===== config.mk =====
export PLATFORM = ihp-sg13g2
export DESIGN_NAME = load_store_unit
export DESIGN_NICKNAME = d
export VERILOG_FILES = /design/src/rtl/lsu_pkg.sv /design/src/rtl/lsu_lane_align.sv /design/src/rtl/load_store_unit.sv
export SDC_FILE = /design/constraint.sdc
export NUM_CORES = 1
export LEC_CHECK = 0
export BUFFER_PORTS_ARGS = -buffer_cell sg13g2_buf_2
export CORE_ASPECT_RATIO = 1.4
export CORE_MARGIN = 25
export CORE_UTILIZATION = 30
export DETAILED_ROUTE_END_ITERATION = 12
export GPL_ROUTABILITY_DRIVEN = 0
export PLACE_DENSITY = 0.59
export SETUP_SLACK_MARGIN = 0.1
export SYNTH_ARGS = -nofsm -noshare
export SYNTH_HDL_FRONTEND = slang
export SYNTH_HIERARCHICAL = 1
export SYNTH_SLANG_ARGS = --single-unit
export TNS_END_PERCENT = 50

===== constraint.sdc =====
create_clock -name clk -period 5.7 [get_ports clk]
set_input_delay 0 -clock clk [delete_from_list [all_inputs] [get_ports clk]]
set_output_delay 0 -clock clk [all_outputs]
set_load 0.01 [all_outputs]

===== src/rtl/lsu_pkg.sv =====
// Shared funct3 encodings and FSM state type for the load/store unit.
package lsu_pkg;

  localparam logic [2:0] F3_B  = 3'b000;
  localparam logic [2:0] F3_H  = 3'b001;
  localparam logic [2:0] F3_W  = 3'b010;
  localparam logic [2:0] F3_BU = 3'b100;
  localparam logic [2:0] F3_HU = 3'b101;

  typedef enum logic [1:0] {
    IDLE,
    ACCESS,
    RESP,
    ERR
  } lsu_state_t;

endpackage


===== src/rtl/lsu_lane_align.sv =====
// Combinational lane steering: byte enables, store replication, load extension
// and misaligned/illegal detection for one RV32I load/store.
module lsu_lane_align
  import lsu_pkg::*;
(
  input  logic        write,
  input  logic [2:0]  funct3,
  input  logic [1:0]  addr,
  input  logic [31:0] wdata,
  input  logic [31:0] rdata,
  output logic [3:0]  be,
  output logic [31:0] wdata_steer,
  output logic [31:0] rdata_ext,
  output logic        bad
);

  logic [31:0] rdata_sh;
  logic        illegal;
  logic        misaligned;

  assign rdata_sh = rdata >> {addr, 3'b000};

  always_comb begin
    illegal    = 1'b1;
    misaligned = 1'b0;
    if (write) begin
      illegal = !(funct3 == F3_B || funct3 == F3_H || funct3 == F3_W);
    end else begin
      illegal = !(funct3 == F3_B || funct3 == F3_H || funct3 == F3_W ||
                  funct3 == F3_BU || funct3 == F3_HU);
    end
    if (funct3[1:0] == 2'b01) misaligned = addr[0];
    if (funct3[1:0] == 2'b10) misaligned = (addr != 2'b00);
  end

  assign bad = illegal || misaligned;

  always_comb begin
    be          = 4'b1111;
    wdata_steer = wdata;
    if (write) begin
      case (funct3)
        F3_B: begin
          be          = 4'b0001 << addr;
          wdata_steer = {4{wdata[7:0]}};
        end
        F3_H: begin
          be          = addr[1] ? 4'b1100 : 4'b0011;
          wdata_steer = {2{wdata[15:0]}};
        end
        default: begin
          be          = 4'b1111;
          wdata_steer = wdata;
        end
      endcase
    end
  end

  always_comb begin
    rdata_ext = 32'd0;
    case (funct3)
      F3_B:    rdata_ext = {{24{rdata_sh[7]}}, rdata_sh[7:0]};
      F3_BU:   rdata_ext = {24'd0, rdata_sh[7:0]};
      F3_H:    rdata_ext = {{16{rdata_sh[15]}}, rdata_sh[15:0]};
      F3_HU:   rdata_ext = {16'd0, rdata_sh[15:0]};
      F3_W:    rdata_ext = rdata_sh;
      default: rdata_ext = 32'd0;
    endcase
  end

endmodule


===== src/rtl/load_store_unit.sv =====
// Load/store unit: turns byte/half/word requests into aligned word accesses
// with a fixed MEM_LATENCY strobe window and a one-cycle response pulse.
//
// state  | meaning
// IDLE   | ready for a request
// ACCESS | memory strobe held, wait counter running
// RESP   | good response pulse
// ERR    | error response pulse, memory untouched
module load_store_unit
  import lsu_pkg::*;
#(
  parameter int MEM_LATENCY = 1
) (
  input  logic        clk,
  input  logic        rst,
  input  logic        req_valid,
  output logic        req_ready,
  input  logic        req_write,
  input  logic [2:0]  req_funct3,
  input  logic [31:0] req_addr,
  input  logic [31:0] req_wdata,
  output logic        resp_valid,
  output logic        resp_err,
  output logic [31:0] resp_rdata,
  output logic [31:0] mem_addr,
  output logic [31:0] mem_wdata,
  output logic [3:0]  mem_be,
  output logic        mem_read,
  output logic        mem_write,
  input  logic [31:0] mem_rdata
);

  localparam logic [3:0] WAIT_INIT = 4'(MEM_LATENCY - 1);

  lsu_state_t  state;
  logic [3:0]  wait_cnt;
  logic        write_q;
  logic [2:0]  funct3_q;
  logic [1:0]  addr_q;

  logic        write_sel;
  logic [2:0]  funct3_sel;
  logic [1:0]  addr_sel;
  logic [3:0]  be_c;
  logic [31:0] wdata_c;
  logic [31:0] rdata_c;
  logic        bad_c;

  // Decode the live request while idle, the latched one while the access runs.
  assign write_sel  = (state == IDLE) ? req_write       : write_q;
  assign funct3_sel = (state == IDLE) ? req_funct3      : funct3_q;
  assign addr_sel   = (state == IDLE) ? req_addr[1:0]   : addr_q;

  assign req_ready = (state == IDLE) && !rst;

  lsu_lane_align u_lane_align (
    .write       (write_sel),
    .funct3      (funct3_sel),
    .addr        (addr_sel),
    .wdata       (req_wdata),
    .rdata       (mem_rdata),
    .be          (be_c),
    .wdata_steer (wdata_c),
    .rdata_ext   (rdata_c),
    .bad         (bad_c)
  );

  always_ff @(posedge clk or posedge rst) begin
    if (rst) begin
      state      <= IDLE;
      wait_cnt   <= 4'd0;
      write_q    <= 1'b0;
      funct3_q   <= 3'd0;
      addr_q     <= 2'd0;
      resp_valid <= 1'b0;
      resp_err   <= 1'b0;
      resp_rdata <= 32'd0;
      mem_addr   <= 32'd0;
      mem_wdata  <= 32'd0;
      mem_be     <= 4'd0;
      mem_read   <= 1'b0;
      mem_write  <= 1'b0;
    end else begin
      case (state)
        IDLE: begin
          resp_valid <= 1'b0;
          resp_err   <= 1'b0;
          resp_rdata <= 32'd0;
          if (req_valid) begin
            write_q  <= req_write;
            funct3_q <= req_funct3;
            addr_q   <= req_addr[1:0];
            if (bad_c) begin
              state      <= ERR;
              resp_valid <= 1'b1;
              resp_err   <= 1'b1;
            end else begin
              state     <= ACCESS;
              wait_cnt  <= WAIT_INIT;
              mem_addr  <= {req_addr[31:2], 2'b00};
              mem_read  <= !req_write;
              mem_write <= req_write;
              mem_be    <= be_c;
              mem_wdata <= req_write ? wdata_c : 32'd0;
            end
          end
        end
        ACCESS: begin
          if (wait_cnt == 4'd0) begin
            state      <= RESP;
            mem_addr   <= 32'd0;
            mem_wdata  <= 32'd0;
            mem_be     <= 4'd0;
            mem_read   <= 1'b0;
            mem_write  <= 1'b0;
            resp_valid <= 1'b1;
            resp_rdata <= write_q ? 32'd0 : rdata_c;
          end else begin
            wait_cnt <= wait_cnt - 4'd1;
          end
        end
        default: begin
          state      <= IDLE;
          resp_valid <= 1'b0;
          resp_err   <= 1'b0;
          resp_rdata <= 32'd0;
        end
      endcase
    end
  end

endmodule


After elaboration in Yosys (flattened, before gate mapping)
Index checks and enable logic that the tools add are counted.
{ "totals": {"word_cells": 93, "output_inout_bits": 105, "register_bits": 116} }
{ "classes": {"n_reduce_logical": 19, "muxes": 47, "addsub": 1, "n_eq_ne": 11, "shifts": 2} }
{ "ops": {"columns": ["operator", "count"], "rows": [
  ["32-bit 2-to-1 mux", 10],
  ["32-bit one-hot mux with 2 select lines", 3],
  ["32-bit one-hot mux with 5 select lines", 1],
  ["4-bit 2-to-1 mux", 8],
  ["32-bit by 5-bit right shift with 32-bit output", 1],
  ["4-bit one-hot mux with 2 select lines", 3],
  ["1-bit 2-to-1 mux", 12],
  ["2-bit 2-to-1 mux", 4],
  ["2-bit != test (second input constant)", 4],
  ["1-bit one-hot mux with 2 select lines", 4],
  ["4-bit AND reduction", 2],
  ["3-bit == test (second input constant)", 2],
  ["1-bit logical OR", 5],
  ["2-bit by 1-bit == test with 1-bit output (second input constant)", 2],
  ["1-bit zero test", 4],
  ["4-bit zero test", 1],
  ["2-bit one-hot mux with 2 select lines", 1],
  ["2-bit AND reduction", 2],
  ["2-bit nonzero test", 2],
  ["1-bit by 2-bit left shift with 4-bit output (first input constant)", 1],
  ["4-bit by 1-bit subtractor with 4-bit output (second input constant)", 1],
  ["3-bit by 1-bit == test with 1-bit output (second input constant)", 1],
  ["3-bit by 2-bit == test with 1-bit output (second input constant)", 1],
  ["3-bit zero test", 1],
  ["4 further kinds", 4]
]} }

Logic depth before layout (Yosys ltp)
Gate-level depths: netlist (run 1).
{ "depth": {"word_depth": 13, "mapped_depth": 13, "mapped_depth_nobuf": 8} }

Modules after synthesis
Netlist (run 1), hierarchy kept.
{ "by_module_without_submodules": {"columns": ["mod", "seq_area_each_um2", "area_each_um2", "cells_each", "instances"], "rows": [
  ["load_store_unit", 5584.7, 8743.3, 488, 1],
  ["lsu_lane_align", 0.0, 2075.4, 195, 1]
]} }

Worst setup path after synthesis (run 1)
Ideal clock, no wire load.
{ "synth_path": {"kind": "reg2reg", "startpoint": "register state[0]", "endpoint": "register mem_addr[13]", "slack_ns": 3.907, "t_arrival_ns": 1.672, "t_required_ns": 5.579, "path_buffers": 4, "path_stages_with_launch": 13, "synth_period_minus_slack_ns": 1.793, "cell_sequence": "dfrbpq_1 > buf_4 > nor2_2 > mux2_1 > buf_8 > buf_1 > a221oi_1 > nor2_1 > nand2b_1 > a21o_1 > nor2_2 > buf_8 > o21ai_1"} }
{ "synth_via": {"word_cells_on_any_way": 29} }
{ "synth_rtl": {"columns": ["item", "line", "source"], "rows": [
  ["from (decl)", "load_store_unit.sv:35", "lsu_state_t state;"],
  ["from (signal assigned)", "load_store_unit.sv:70", "state <= IDLE;"],
  ["from (signal assigned)", "load_store_unit.sv:94", "state <= ERR;"],
  ["from (signal assigned)", "load_store_unit.sv:98", "state <= ACCESS;"],
  ["2-bit zero test *", "load_store_unit.sv:52", "assign addr_sel = (state == IDLE) ? req_addr[1:0] : addr_q;"],
  ["2-bit 2-to-1 mux *", "load_store_unit.sv:52", null],
  ["net addr_sel[0]", "load_store_unit.sv:43", "logic [1:0] addr_sel;"],
  ["1-bit 2-to-1 mux / 2-bit nonzero test (equally long branches)", "lsu_lane_align.sv:32, lsu_lane_align.sv:33", null],
  ["1-bit 2-to-1 mux *", "lsu_lane_align.sv:33", "if (funct3[1:0] == 2'b10) misaligned = (addr != 2'b00);"],
  ["1-bit logical OR *", "lsu_lane_align.sv:36", "assign bad = illegal || misaligned;"],
  ["net bad_c", "load_store_unit.sv:47", "logic bad_c;"],
  ["2-bit != test (no source line) *", null, null],
  ["4-bit AND reduction (no source line) *", null, null],
  ["to (signal assigned)", "load_store_unit.sv:100", "mem_addr <= {req_addr[31:2], 2'b00};"],
  ["to (decl)", "load_store_unit.sv:25", "output logic [31:0] mem_addr,"]
]} }
Mark *: on every way through the listed nets, which the timed path passes. The rest lies on a longest branch.
A chain may end at the register's enable or synchronous reset.

Final worst setup path (run 1)
{ "layout_path": {"startpoint": "register state[1]", "endpoint": "register mem_wdata[26]"} }
{ "layout_via": {"elab_chain_len": 12, "word_cells_on_any_way": 34} }
{ "layout_rtl": {"columns": ["item", "line", "source"], "rows": [
  ["2-bit zero test *", "load_store_unit.sv:51", "assign funct3_sel = (state == IDLE) ? req_funct3 : funct3_q;"],
  ["3-bit 2-to-1 mux *", "load_store_unit.sv:51", null],
  ["net funct3_sel[0]", "load_store_unit.sv:42", "logic [2:0] funct3_sel;"],
  ["3-bit by 1-bit == test with 1-bit output / 3-bit zero test (equally long branches)", "lsu_lane_align.sv:27, lsu_lane_align.sv:29", null],
  ["1-bit logical OR (2 in a row)", "lsu_lane_align.sv:27, lsu_lane_align.sv:29", null],
  ["1-bit logical OR", "lsu_lane_align.sv:29", "illegal = !(funct3 == F3_B || funct3 == F3_H || funct3 == F3_W ||"],
  ["1-bit logical OR", "lsu_lane_align.sv:30", "funct3 == F3_BU || funct3 == F3_HU);"],
  ["1-bit zero test", "lsu_lane_align.sv:29", null],
  ["1-bit 2-to-1 mux", "lsu_lane_align.sv:26", "if (write) begin"],
  ["1-bit logical OR *", "lsu_lane_align.sv:36", null],
  ["net bad_c", "load_store_unit.sv:47", null],
  ["2-bit != test (no source line) *", null, null],
  ["4-bit AND reduction (no source line) *", null, null],
  ["to (signal assigned)", "load_store_unit.sv:104", "mem_wdata <= req_write ? wdata_c : 32'd0;"],
  ["to (decl)", "load_store_unit.sv:26", "output logic [31:0] mem_wdata,"]
]} }
Mark *: on every way through the listed nets, which the timed path passes. The rest lies on a longest branch. The select of a mux whose other input is x is not followed.

==> key figures, run 1 <==
Global route
  • All-Layer GR Usage: 7.01%
  • Metal3 Usage GRT: 11.0%
  • First-pass GRT wire length: 45500 um
  • Total grt overflow: 0
  • Initial antenna violation count: 0
  • Most used routing layer: Metal2
  • Global routing usage on Metal4: less than 1%
  • Metal2 Resource Use GR: 17.5%
  • Vias in the first global route: a little over 6000
  • Pin count of the biggest net entering global routing: 17

Finish
  • Share of cells above drive strength 1: roughly 25%
  • Ant diodes: 0
  • Nets@finish: about 1200
  • Filler Cell Count: 2115
  • Layout area overhead: 45.7%

Timing
  • Min Tclk post-route: 2.40 ns
  • Final Max Tran Viols: 0
  • Setup ws final: around 3.3 ns
  • Slew HR: around four fifths
  • Period utilisation layout: 42.1%
  • RSZ-0062 raised after global routing: no
  • Worst Skew: 0.00670 ns
  • Final hold vios: 1
  • Max Freq: approximately 420 MHz
  • Hold slack: -0.000246 ns
  • Final setup TNS: 0 ns
  • Max-fanout violation count: 1
  • Worst slew pin tran: between 0.5 and 0.6 ns
  • # setup viols final: 0

CTS
  • Setup Fix Bufs, Post-CTS: 0
  • H-tree Lvls: 5
  • Worst-skew pair later-pin latency: 0.36 ns
  • CTS Buf Count: roughly 50
  • Hold Buf Count CTS: slightly above 90
  • CTS Sinks: about 110
  • Root buf cell: buf_8
  • Clock tree buffer depth: 3
  • CTS clk-pin slew, worst paths: roughly 0.020 ns
  • CTS resizes: 0
  • CTS tree: built

Job
  • Max-cap viol count: 0

Floorplan
  • Die Ht: around 270 um
  • Row count: 59
  • Chip width: between 200 and 250 um
  • Core footprint: around 36000 um2
  • # IOs: roughly 210
  • # Taps: 0
  • Die area: around 58000 um2
  • Starting Density: 30.4%

Power and ir drop
  • Static Leakage: ~1400 nW
  • PwrDens: around 250 nW/um2
  • Worst vdd ir: around 3.8 mV

Setup path
  • Slowest CP cell: mux2_1
  • Reg2reg setup slack: ~3.3 ns
  • Crit path buffers/inverters: 4
  • Worst EP required: approximately 5.9 ns
  • Reg2reg start: state[1]
  • Worst Path Arrival: about 2.6 ns
  • CP Class: flip-flop to flip-flop
  • Delay-heaviest family, CP: simple AND/OR/NAND/NOR gates
  • Critical path cell sequence: nor2_2, mux2_1, buf_1, nor4_1, nor2_1, nand2b_1, nor2_1, buf_1, buf_1, buf_1, nand3_1, o21ai_1
  • RR Endpoint: mem_wdata[26]
  • Max Fanout on Critical Path: 8
  • R2R depth: 12
  • CP startpoint kind: flip-flop
  • Crit. End Element: flip-flop
  • Critical path's most frequent cell: buf_1
  • Worst path max stage delay: about 0.27 ns

Min path
  • Hold Path Class: primary input to async pin

Placement
  • DP HPWL: 23700 um
  • Pre-CTS WS: ~3.3 ns
  • IO Port Bufs: about 200

Routing
  • Routed Antenna Nets: 0
  • WL per Instance: approximately 29 um
  • Vias per inst: 5.60
  • Initial DRC Count: between 200 and 300
  • Initial DRT Pass Iterations: 4
  • Post-Route WL: approximately 31000 um
  • Drc violations: 0
  • DR vias: 5945

Synthesis
  • Yosys cell types: 31
  • Synth Instances: 683
  • Yosys reg bits: between 100 and 150
  • Ys Warns: 4
  • Post-Syn Area per Cell: approximately 16 um2
  • Mapped cell area: 10800 um2
  • Register area share after synthesis: 51.6%

Status
  • Failing checks: negative hold slack, max-fanout violations
  • Status: finished with violations
[registers in the layout, summed over array words and instances (netlist names), 2 cells and up]
register and flops:
addr_q 2, funct3_q 3, mem_addr 30, mem_be 4, mem_wdata 32, resp_rdata 32, state 2, wait_cnt 4
[cells by family (layout without fill, tap and decap cells)]
family	count (synthesis)	after routing	synth area share [%]
AND/OR/NAND/NOR	214	214	16.5
multiplexers	39	39	6.73
buffers and inverters	126	504	8.54
AO/OA/AOI/OAI	189	189	16.5
other	1	2	0.0671
flip-flops	114	114	51.6
[cells in the mapped netlist]
library cell  number  area share (%)
a21oi_2            1            0.13
dfrbpq_1         114              52
nor4_1             1            0.10
nor3_2             1            0.15
and2_1            20             1.7
nand3_1           34             2.9
nand2_1          114             7.6
buf_8              5             1.1
nor3_1             1           0.084
or3_1              1            0.12
nand3b_1           2            0.23
buf_2              8            0.67
nor4_2             2            0.40
nand2b_1           3            0.25
a22oi_1           15             1.5
nor2b_1           19             1.6
tielo              1           0.067
mux2_1            38             6.4
nand2_2            2            0.20
a21o_1            10             1.2
nor2_1             6            0.40
or4_1              1            0.13
o21ai_1          134              11
mux4_1             1            0.35
a21oi_1           28             2.3
nor2_2             5            0.50
buf_1             35             2.3
a221oi_1           1            0.13
buf_4              6            0.81
or2_1              2            0.17
inv_1             72             3.6
[worst max path at each step]
stage | start | endpoint | slack (ns) | cells after the start
after floorplan | rst | addr_q[0] | 3.54 | 1
after global placement | state[1] | mem_wdata[24] | 3.41 | 12
after detailed placement | state[1] | mem_wdata[26] | 3.31 | 12
after CTS | state[1] | mem_wdata[26] | 3.30 | 12
after global routing | state[1] | mem_wdata[26] | 3.01 | 12
final | state[1] | mem_wdata[26] | 3.30 | 12
[cells in the final DEF (no fill, tap or decap), types with 6 or more instances in the layout]
cell type / instances
inv_1: 86
a22oi_1: 15
nand2_1: 114
o21ai_1: 134
buf_1: 72
dlygate4sd3_1: 92
nor2_1: 6
nand3_1: 34
nor2b_1: 19
dfrbpq_1: 114
a21o_1: 10
buf_16: 16
buf_2: 205
mux2_1: 38
and2_1: 20
buf_8: 33
a21oi_1: 28
[metrics by stage]
stage | total power [mW] | instances | hold WS (ns) | area, um2 | util, %
floorplan | 2.32 | 684 | 0.0376 | 10800 | -
global placement | 2.69 | 907 | 0.160 | 12700 | 35.6
detailed placement | 2.70 | 907 | 0.162 | 12700 | 35.6
CTS | 3.94 | 1062 | 0.00492 | 15800 | 44.2
global route | 4.14 | 1062 | 0.0138 | 15800 | 44.2
finish | 3.92 | 1062 | -0.000246 | 15800 | 44.2
[layout make-up]
type / count / area [um2] / area share (%)
sequential: 114 / 5580 / 35.4
multi-input combinational: 442 / 4300 / 27.3
timing repair buffer: 369 / 3880 / 24.6
clock buffer: 49 / 1500 / 9.54
inverter: 72 / 392 / 2.49
clock inverter: 14 / 76.2 / 0.484
tie: 2 / 14.5 / 0.0921
[layer usage]
metal | wire [um] | up-vias
Metal4 | 934 | 0
Metal1 | - | 3092
Metal3 | 13800 | 110
Metal5 | 0 | -
Metal2 | 16200 | 2743
[power breakdown]
part	switching [mW]	internal (mW)
Clock	0.330	0.837
Sequential	0.0905	1.45
Combinational	0.695	0.515
Total	1.12	2.81
(Power assumes the default switching activity.)
==> run 2: changes to the inputs <==
clock period = 2.37 ns   (was 5.7 ns; I/O delays follow)
==> run 2 against run 1 <==
Net effect: the flow finishes with violations (max-fanout violations); via count up 1.6%; routed wire length up 1.6%; power up 140%; maximum frequency up 17%; non-clock buffer count up 8; critical path type unchanged; largest cell class unchanged.
==> key figures, run 2 (synthesis results as in run 1) <==
Routing
  • Initial DRC Count: 298 (unchanged)
  • Vias per inst: 5.64 (was 5.60)
  • WL per Instance: 29.5 um (was 29.2 um)
  • Routed Antenna Nets: 0 (unchanged)
  • Drc violations: 0 (unchanged)
  • Post-Route WL: 31500 um (was 31000 um)
  • DR vias: 6040 (was 5945)
  • Initial DRT Pass Iterations: 4 (unchanged)

Finish
  • Core Util, Final: 44.5% (was 44.2%)
  • Filler Cell Count: 2131 (was 2115)
  • Layout area overhead: 46.6% (was 45.7%)
  • Ant diodes: 0 (unchanged)
  • Reg area: 5580 um2 (unchanged)
  • Nets@finish: 1161 (was 1153)
  • Biggest regs: mem_wdata x32, resp_rdata x32, mem_addr x30 (unchanged)
  • Share of cells above drive strength 1: 25.1% (was 25.0%)
  • Multi-input gate area: 4300 um2 (unchanged)
  • Most frequent cells in the layout: buf_2 (208), o21ai_1 (134), nand2_1 (114), dfrbpq_1 (114), dlygate4sd3_1 (94) (was buf_2 (205), o21ai_1 (134), nand2_1 (114), dfrbpq_1 (114), dlygate4sd3_1 (92))
  • Design area: 15900 um2 (was 15800 um2)
  • Commonest non-fill, non-tap cell in the layout: buf_2 (unchanged)
  • Final cell count without fillers: 1070 (was 1062)

Setup path
  • RR Endpoint: mem_wdata[29] (was mem_wdata[26])
  • Reg2reg setup slack: 0.32 ns (was 3.30 ns)
  • Crit. End Element: flip-flop (unchanged)
  • Reg2reg start: state[1] (unchanged)
  • Worst path max stage delay: 0.38 ns (was 0.27 ns)
  • R2R depth: 10 (was 12)
  • Delay-heaviest family, CP: buffers and inverters (was simple AND/OR/NAND/NOR gates)
  • Slowest CP cell: dlygate4sd3_1 (was mux2_1)
  • Worst Path Arrival: 2.28 ns (was 2.63 ns)
  • Worst EP required: 2.60 ns (was 5.94 ns)
  • Max Fanout on Critical Path: 8 (unchanged)
  • CP startpoint kind: flip-flop (unchanged)
  • Critical path cell sequence: nor2_2, mux2_1, nor2_2, nand2_2, buf_1, buf_1, o21ai_1, dlygate4sd3_1, nand3_1, o21ai_1 (was nor2_2, mux2_1, buf_1, nor4_1, nor2_1, nand2b_1, nor2_1, buf_1, buf_1, buf_1, nand3_1, o21ai_1)
  • Crit path buffers/inverters: 3 (was 4)
  • CP Class: flip-flop to flip-flop (unchanged)

Status
  • Status: finished with violations (unchanged)
  • Failing checks: max-fanout violations (was negative hold slack, max-fanout violations)

Min path
  • Worst hold stages: 7
  • Hold path start: mem_rdata[4]
  • Worst Hold Endpoint: resp_rdata[4]
  • Hold Path Class: primary input to flip-flop (was primary input to async pin)

Floorplan
  • Starting Density: 30.4% (unchanged)
  • Die area: 57800 um2 (unchanged)
  • Row count: 59 (unchanged)
  • Core footprint: 35600 um2 (unchanged)
  • # IOs: 208 (unchanged)
  • # Taps: 0 (unchanged)
  • Die Ht: 275 um (unchanged)
  • Chip width: 211 um (unchanged)

Timing
  • Final setup TNS: 0 ns (unchanged)
  • Period utilisation layout: 86.7% (was 42.1%)
  • Max Freq: 487 MHz (was 417 MHz)
  • Worst Skew: 0.0105 ns (was 0.00670 ns)
  • Slew HR: 81.7% (was 79.9%)
  • # setup viols final: 0 (unchanged)
  • Setup ws final: 0.316 ns (was 3.30 ns)
  • Final Max Tran Viols: 0 (unchanged)
  • Min Tclk post-route: 2.05 ns (was 2.40 ns)
  • Max-fanout violation count: 1 (unchanged)
  • Worst slew pin tran: 0.460 ns (was 0.504 ns)
  • Final hold vios: 0 (was 1)
  • RSZ-0062 raised after global routing: no (unchanged)
  • Hold slack: 0.0606 ns (was -0.000246 ns)

Placement
  • DP HPWL: 24300 um (was 23700 um)
  • Pre-CTS WS: 0.385 ns (was 3.31 ns)
  • Placed Cells: 913 (was 907)
  • IO Port Bufs: 205 (unchanged)
  • Placed instance area: 12700 um2 (about the same)

Global route
  • Initial antenna violation count: 0 (unchanged)
  • Vias in the first global route: 6361 (was 6152)
  • All-Layer GR Usage: 7.18% (was 7.01%)
  • Total grt overflow: 0 (unchanged)
  • First-pass GRT wire length: 46800 um (was 45500 um)
  • Pin count of the biggest net entering global routing: 17 (unchanged)

Job
  • Max-cap viol count: 0 (unchanged)

Power and ir drop
  • Internal: 6.77 mW (was 2.81 mW)
  • Worst vdd ir: 10.7 mV (was 3.80 mV)
  • PwrDens: 596 nW/um2 (was 249 nW/um2)
  • Gate power share: 31.2% (was 30.9%)
  • Static Leakage: 1370 nW (was 1380 nW)
  • Sequential Power Share: 39.2% (was 39.4%)
  • Sw power: 2.68 mW (was 1.12 mW)
  • Design Power: 9.45 mW (was 3.92 mW)
  • Sw Share: 28.4% (about the same)
  • Clock Power Share: 29.6% (was 29.8%)

CTS
  • CTS Sinks: 114 (unchanged)
  • CTS resizes: 0 (unchanged)
  • Hold Buf Count CTS: 94 (was 92)
  • CTS clk-pin slew, worst paths: 0.02 ns (about the same)
  • Clock tree buffer depth: 3 (unchanged)
  • Setup Fix Bufs, Post-CTS: 0 (unchanged)
  • H-tree Lvls: 5 (unchanged)
  • CTS tree: built (unchanged)
  • CTS Buf Count: 49 (unchanged)
  • Worst-skew pair later-pin latency: 0.37 ns (was 0.36 ns)
  • Root buf cell: buf_8 (unchanged)
-- run 2: cell count changes in the layout (fill, tap and decap cells not counted) --
cell,change
buf_8,+1
buf_1,+2
buf_2,+3
dlygate4sd3_1,+2
-- run 2: routing by layer --
layer	GRT usage [%]	vias to the layer above	part of all wire, %	wire, um
Metal2	18.1	2812	53	16600
Metal4	0.254	7	3.0	939
Metal3	11.1	103	44	13900
Metal1	-	3118	-	-
Metal5	0	-	0.070	22
-- run 2: tightest hold or removal path: stages --
cell	delay [ns]
buf_2	0.06
nor2b_1	0.06
a21oi_1	0.05
o21ai_1	0.06
and2_1	0.08
inv_1	0.03
o21ai_1	0.05
-- run 2: power by group through the flow --
stage	clock, mW	sequential (mW)	combinational, mW
floorplan	0	3.80	1.78
global placement	0	3.72	2.80
detailed placement	0	3.72	2.81
CTS	2.83	3.71	2.97
global route	2.94	3.76	3.28
finish	2.80	3.70	2.95
-- run 2: worst max-delay path by stage --
stage,from,endpoint,slack (ns),depth (start not counted)
after floorplan,rst,addr_q[0],0.21,1
after global placement,state[1],mem_wdata[5],0.46,10
after detailed placement,state[1],mem_addr[22],0.39,11
after CTS,state[1],mem_wdata[29],0.34,10
after global routing,state[1],mem_wdata[29],0.17,10
final,state[1],mem_wdata[29],0.32,10
-- run 2: final cells by class --
class | count | area share, %
flip-flops and latches | 114 | 35.2
multi-input cells | 442 | 27.1
repair buffers | 377 | 25.1
inverters | 72 | 2.47
clock inverters | 14 | 0.481
clock buffers | 49 | 9.49
tie cells | 2 | 0.0915
==> run 3: changes to the inputs <==
CORE_MARGIN = 35   (was 25)
==> run 3 against run 2 <==
Net effect: the flow still finishes with violations (max-fanout violations); die area is 17% higher; setup slack worse by 0.0023 ns; critical path depth is 1 higher; power is 0.24% higher; via count is 0.22% higher; cell area is 0.55% lower; clock skew is 0.0096 ns higher; routed wire length is 8.9% higher; critical path type unchanged.
==> key figures, run 3 (synthesis results as in run 1) <==
Status
  • Status: finished with violations (unchanged)
  • Failing checks: max-fanout violations (unchanged)

Timing
  • Worst Skew: 0.0201 ns (was 0.0105 ns)
  • Final setup TNS: 0 ns (unchanged)
  • Final hold vios: 0 (unchanged)
  • Worst slew pin tran: 0.481 ns (was 0.460 ns)
  • Slew HR: 80.8% (was 81.7%)
  • Period utilisation layout: 86.8% (was 86.7%)
  • RSZ-0062 raised after global routing: no (unchanged)
  • # setup viols final: 0 (unchanged)
  • Min Tclk post-route: 2.06 ns (was 2.05 ns)
  • Max-fanout violation count: 1 (unchanged)
  • Final Max Tran Viols: 0 (unchanged)
  • Hold slack: 0.0164 ns (was 0.0606 ns)
  • Max Freq: 486 MHz (was 487 MHz)

Finish
  • Most frequent cells in the layout: buf_2 (209), o21ai_1 (134), nand2_1 (114), dfrbpq_1 (114), dlygate4sd3_1 (90) (was buf_2 (208), o21ai_1 (134), nand2_1 (114), dfrbpq_1 (114), dlygate4sd3_1 (94))
  • Nets@finish: 1156 (was 1161)
  • Commonest non-fill, non-tap cell in the layout: buf_2 (unchanged)
  • Biggest regs: mem_wdata x32, resp_rdata x32, mem_addr x30 (unchanged)
  • Ant diodes: 0 (unchanged)
  • Share of cells above drive strength 1: 25.3% (was 25.1%)
  • Design area: 15800 um2 (was 15900 um2)
  • Layout area overhead: 45.8% (was 46.6%)
  • Final cell count without fillers: 1065 (was 1070)

Routing
  • Vias per inst: 5.68 (was 5.64)
  • WL per Instance: 32.2 um (was 29.5 um)
  • WL Metal3: 15300 um (was 13900 um)
  • Drc violations: 0 (unchanged)
  • Metal4 wire length: 886 um (was 939 um)
  • Initial DRC Count: 287 (was 298)
  • Initial DRT Pass Iterations: 4 (unchanged)
  • Routed Antenna Nets: 0 (unchanged)
  • Post-Route WL: 34300 um (was 31500 um)
  • DRT Metal2 WL: 18100 um (was 16600 um)
  • DR vias: 6053 (was 6040)

Global route
  • All-Layer GR Usage: 6.61% (was 7.18%)
  • Pin count of the biggest net entering global routing: 17 (unchanged)
  • Initial antenna violation count: 0 (unchanged)
  • Total grt overflow: 0 (unchanged)
  • Vias in the first global route: 6451 (was 6361)
  • First-pass GRT wire length: 49800 um (was 46800 um)

CTS
  • CTS resizes: 0 (unchanged)
  • Hold Buf Count CTS: 90 (was 94)
  • Root buf cell: buf_8 (unchanged)
  • CTS tree: built (unchanged)
  • CTS clk-pin slew, worst paths: 0.02 ns (about the same)
  • H-tree Lvls: 5 (unchanged)
  • CTS Sinks: 114 (unchanged)
  • Clock tree buffer depth: 3 (unchanged)
  • Setup Fix Bufs, Post-CTS: 0 (unchanged)
  • CTS Buf Count: 49 (unchanged)
  • Worst-skew pair later-pin latency: 0.37 ns (about the same)

Power and ir drop
  • Worst vdd ir: 12.9 mV (was 10.7 mV)
  • Sw Share: 28.8% (was 28.4%)
  • Clock Power Share: 29.6% (about the same)
  • Internal: 6.74 mW (was 6.77 mW)
  • Gate power share: 31.2% (about the same)
  • Design Power: 9.47 mW (was 9.45 mW)
  • Static Leakage: 1340 nW (was 1370 nW)
  • PwrDens: 601 nW/um2 (was 596 nW/um2)
  • Sequential Power Share: 39.2% (about the same)
  • Sw power: 2.73 mW (was 2.68 mW)

Setup path
  • Worst Path Arrival: 2.29 ns (was 2.28 ns)
  • RR Endpoint: mem_addr[16] (was mem_wdata[29])
  • Reg2reg setup slack: 0.31 ns (was 0.32 ns)
  • R2R depth: 11 (was 10)
  • CP Class: flip-flop to flip-flop (unchanged)
  • Max Fanout on Critical Path: 8 (unchanged)
  • Reg2reg start: state[1] (unchanged)
  • CP startpoint kind: flip-flop (unchanged)
  • Critical Path End: mem_addr[16] (was mem_wdata[29])
  • Worst EP required: 2.60 ns (about the same)
  • CP startpoint: state[1] (unchanged)
  • Crit. End Element: flip-flop (unchanged)

Floorplan
  • Die Ht: 295 um (was 275 um)
  • Row count: 58 (was 59)
  • Die area: 67900 um2 (was 57800 um2)
  • Core footprint: 35100 um2 (was 35600 um2)
  • Starting Density: 30.8% (was 30.4%)
  • Chip width: 231 um (was 211 um)
  • # Taps: 0 (unchanged)
  • # IOs: 208 (unchanged)

Placement
  • Placed Cells: 912 (was 913)
  • IO Port Bufs: 205 (unchanged)
  • DP HPWL: 26700 um (was 24300 um)
  • Placed instance area: 12700 um2 (about the same)

Job
  • Max-cap viol count: 0 (unchanged)

Min path
  • Hold Path Class: primary input to async pin (was primary input to flip-flop)
run 3: cell types whose count changed in the layout (fill, tap and decap cells not counted):
cell           delta
buf_8             -1
buf_2             +1
dlygate4sd3_1     -4
buf_1             -1
run 3: power by group through the flow:
stage / clock (mW) / sequential, mW / combinational (mW)
detailed placement: 0 / 3.73 / 2.83
global route: 2.95 / 3.76 / 3.30
finish: 2.81 / 3.71 / 2.96
CTS: 2.84 / 3.71 / 2.98
floorplan: 0 / 3.80 / 1.78
global placement: 0 / 3.72 / 2.83
run 3: stage by stage:
step | util, % | worst slack (ns)
3_3_place_gp | 36.2 | 0.440
4_1_cts | 44.9 | 0.338
6_report | 44.9 | 0.313
3_5_place_dp | 36.2 | 0.326
5_1_grt | 44.9 | 0.114
2_1_floorplan | - | 0.207
run 3: area by class of cell:
cell class                      count  area [um2]
Sequential cell                   114        5580
Tie cell                            2        14.5
Timing Repair Buffer              372        3900
Fill cell                        2079       19400
Multi-Input combinational cell    442        4300
Clock inverter                     14        76.2
Clock buffer                       49        1500
Inverter                           72         392
run 3: how the worst min path moves through the flow:
stage                       startpoint       endpoint  slack [ns]  cells after the start
after detailed placement   req_addr[6]    mem_addr[6]        0.16                      3
after floorplan                    rst      req_ready        0.04                      1
after global placement    req_addr[18]   mem_addr[18]        0.16                      3
after global routing      mem_rdata[4]  resp_rdata[4]        0.03                      7
final                              rst   mem_wdata[8]        0.02                      2
after CTS                          rst   mem_wdata[8]        0.04                      2
run 3: critical path: stages, from the launching register on:
cell	delay [ns]
dfrbpq_1	0.23
nor2_2	0.21
mux2_1	0.28
nor4_1	0.23
nor2_1	0.10
nand2b_1	0.11
nor2_1	0.11
buf_2	0.15
buf_1	0.17
buf_1	0.20
nand2_1	0.10
o21ai_1	0.05
run 3: metal layers:
metal	track usage [%]	up-vias	share of wire, %
Metal5	0	-	0
Metal4	0	0	2.6
Metal1	-	3102	-
Metal3	10.5	135	45
Metal2	16.6	2816	53
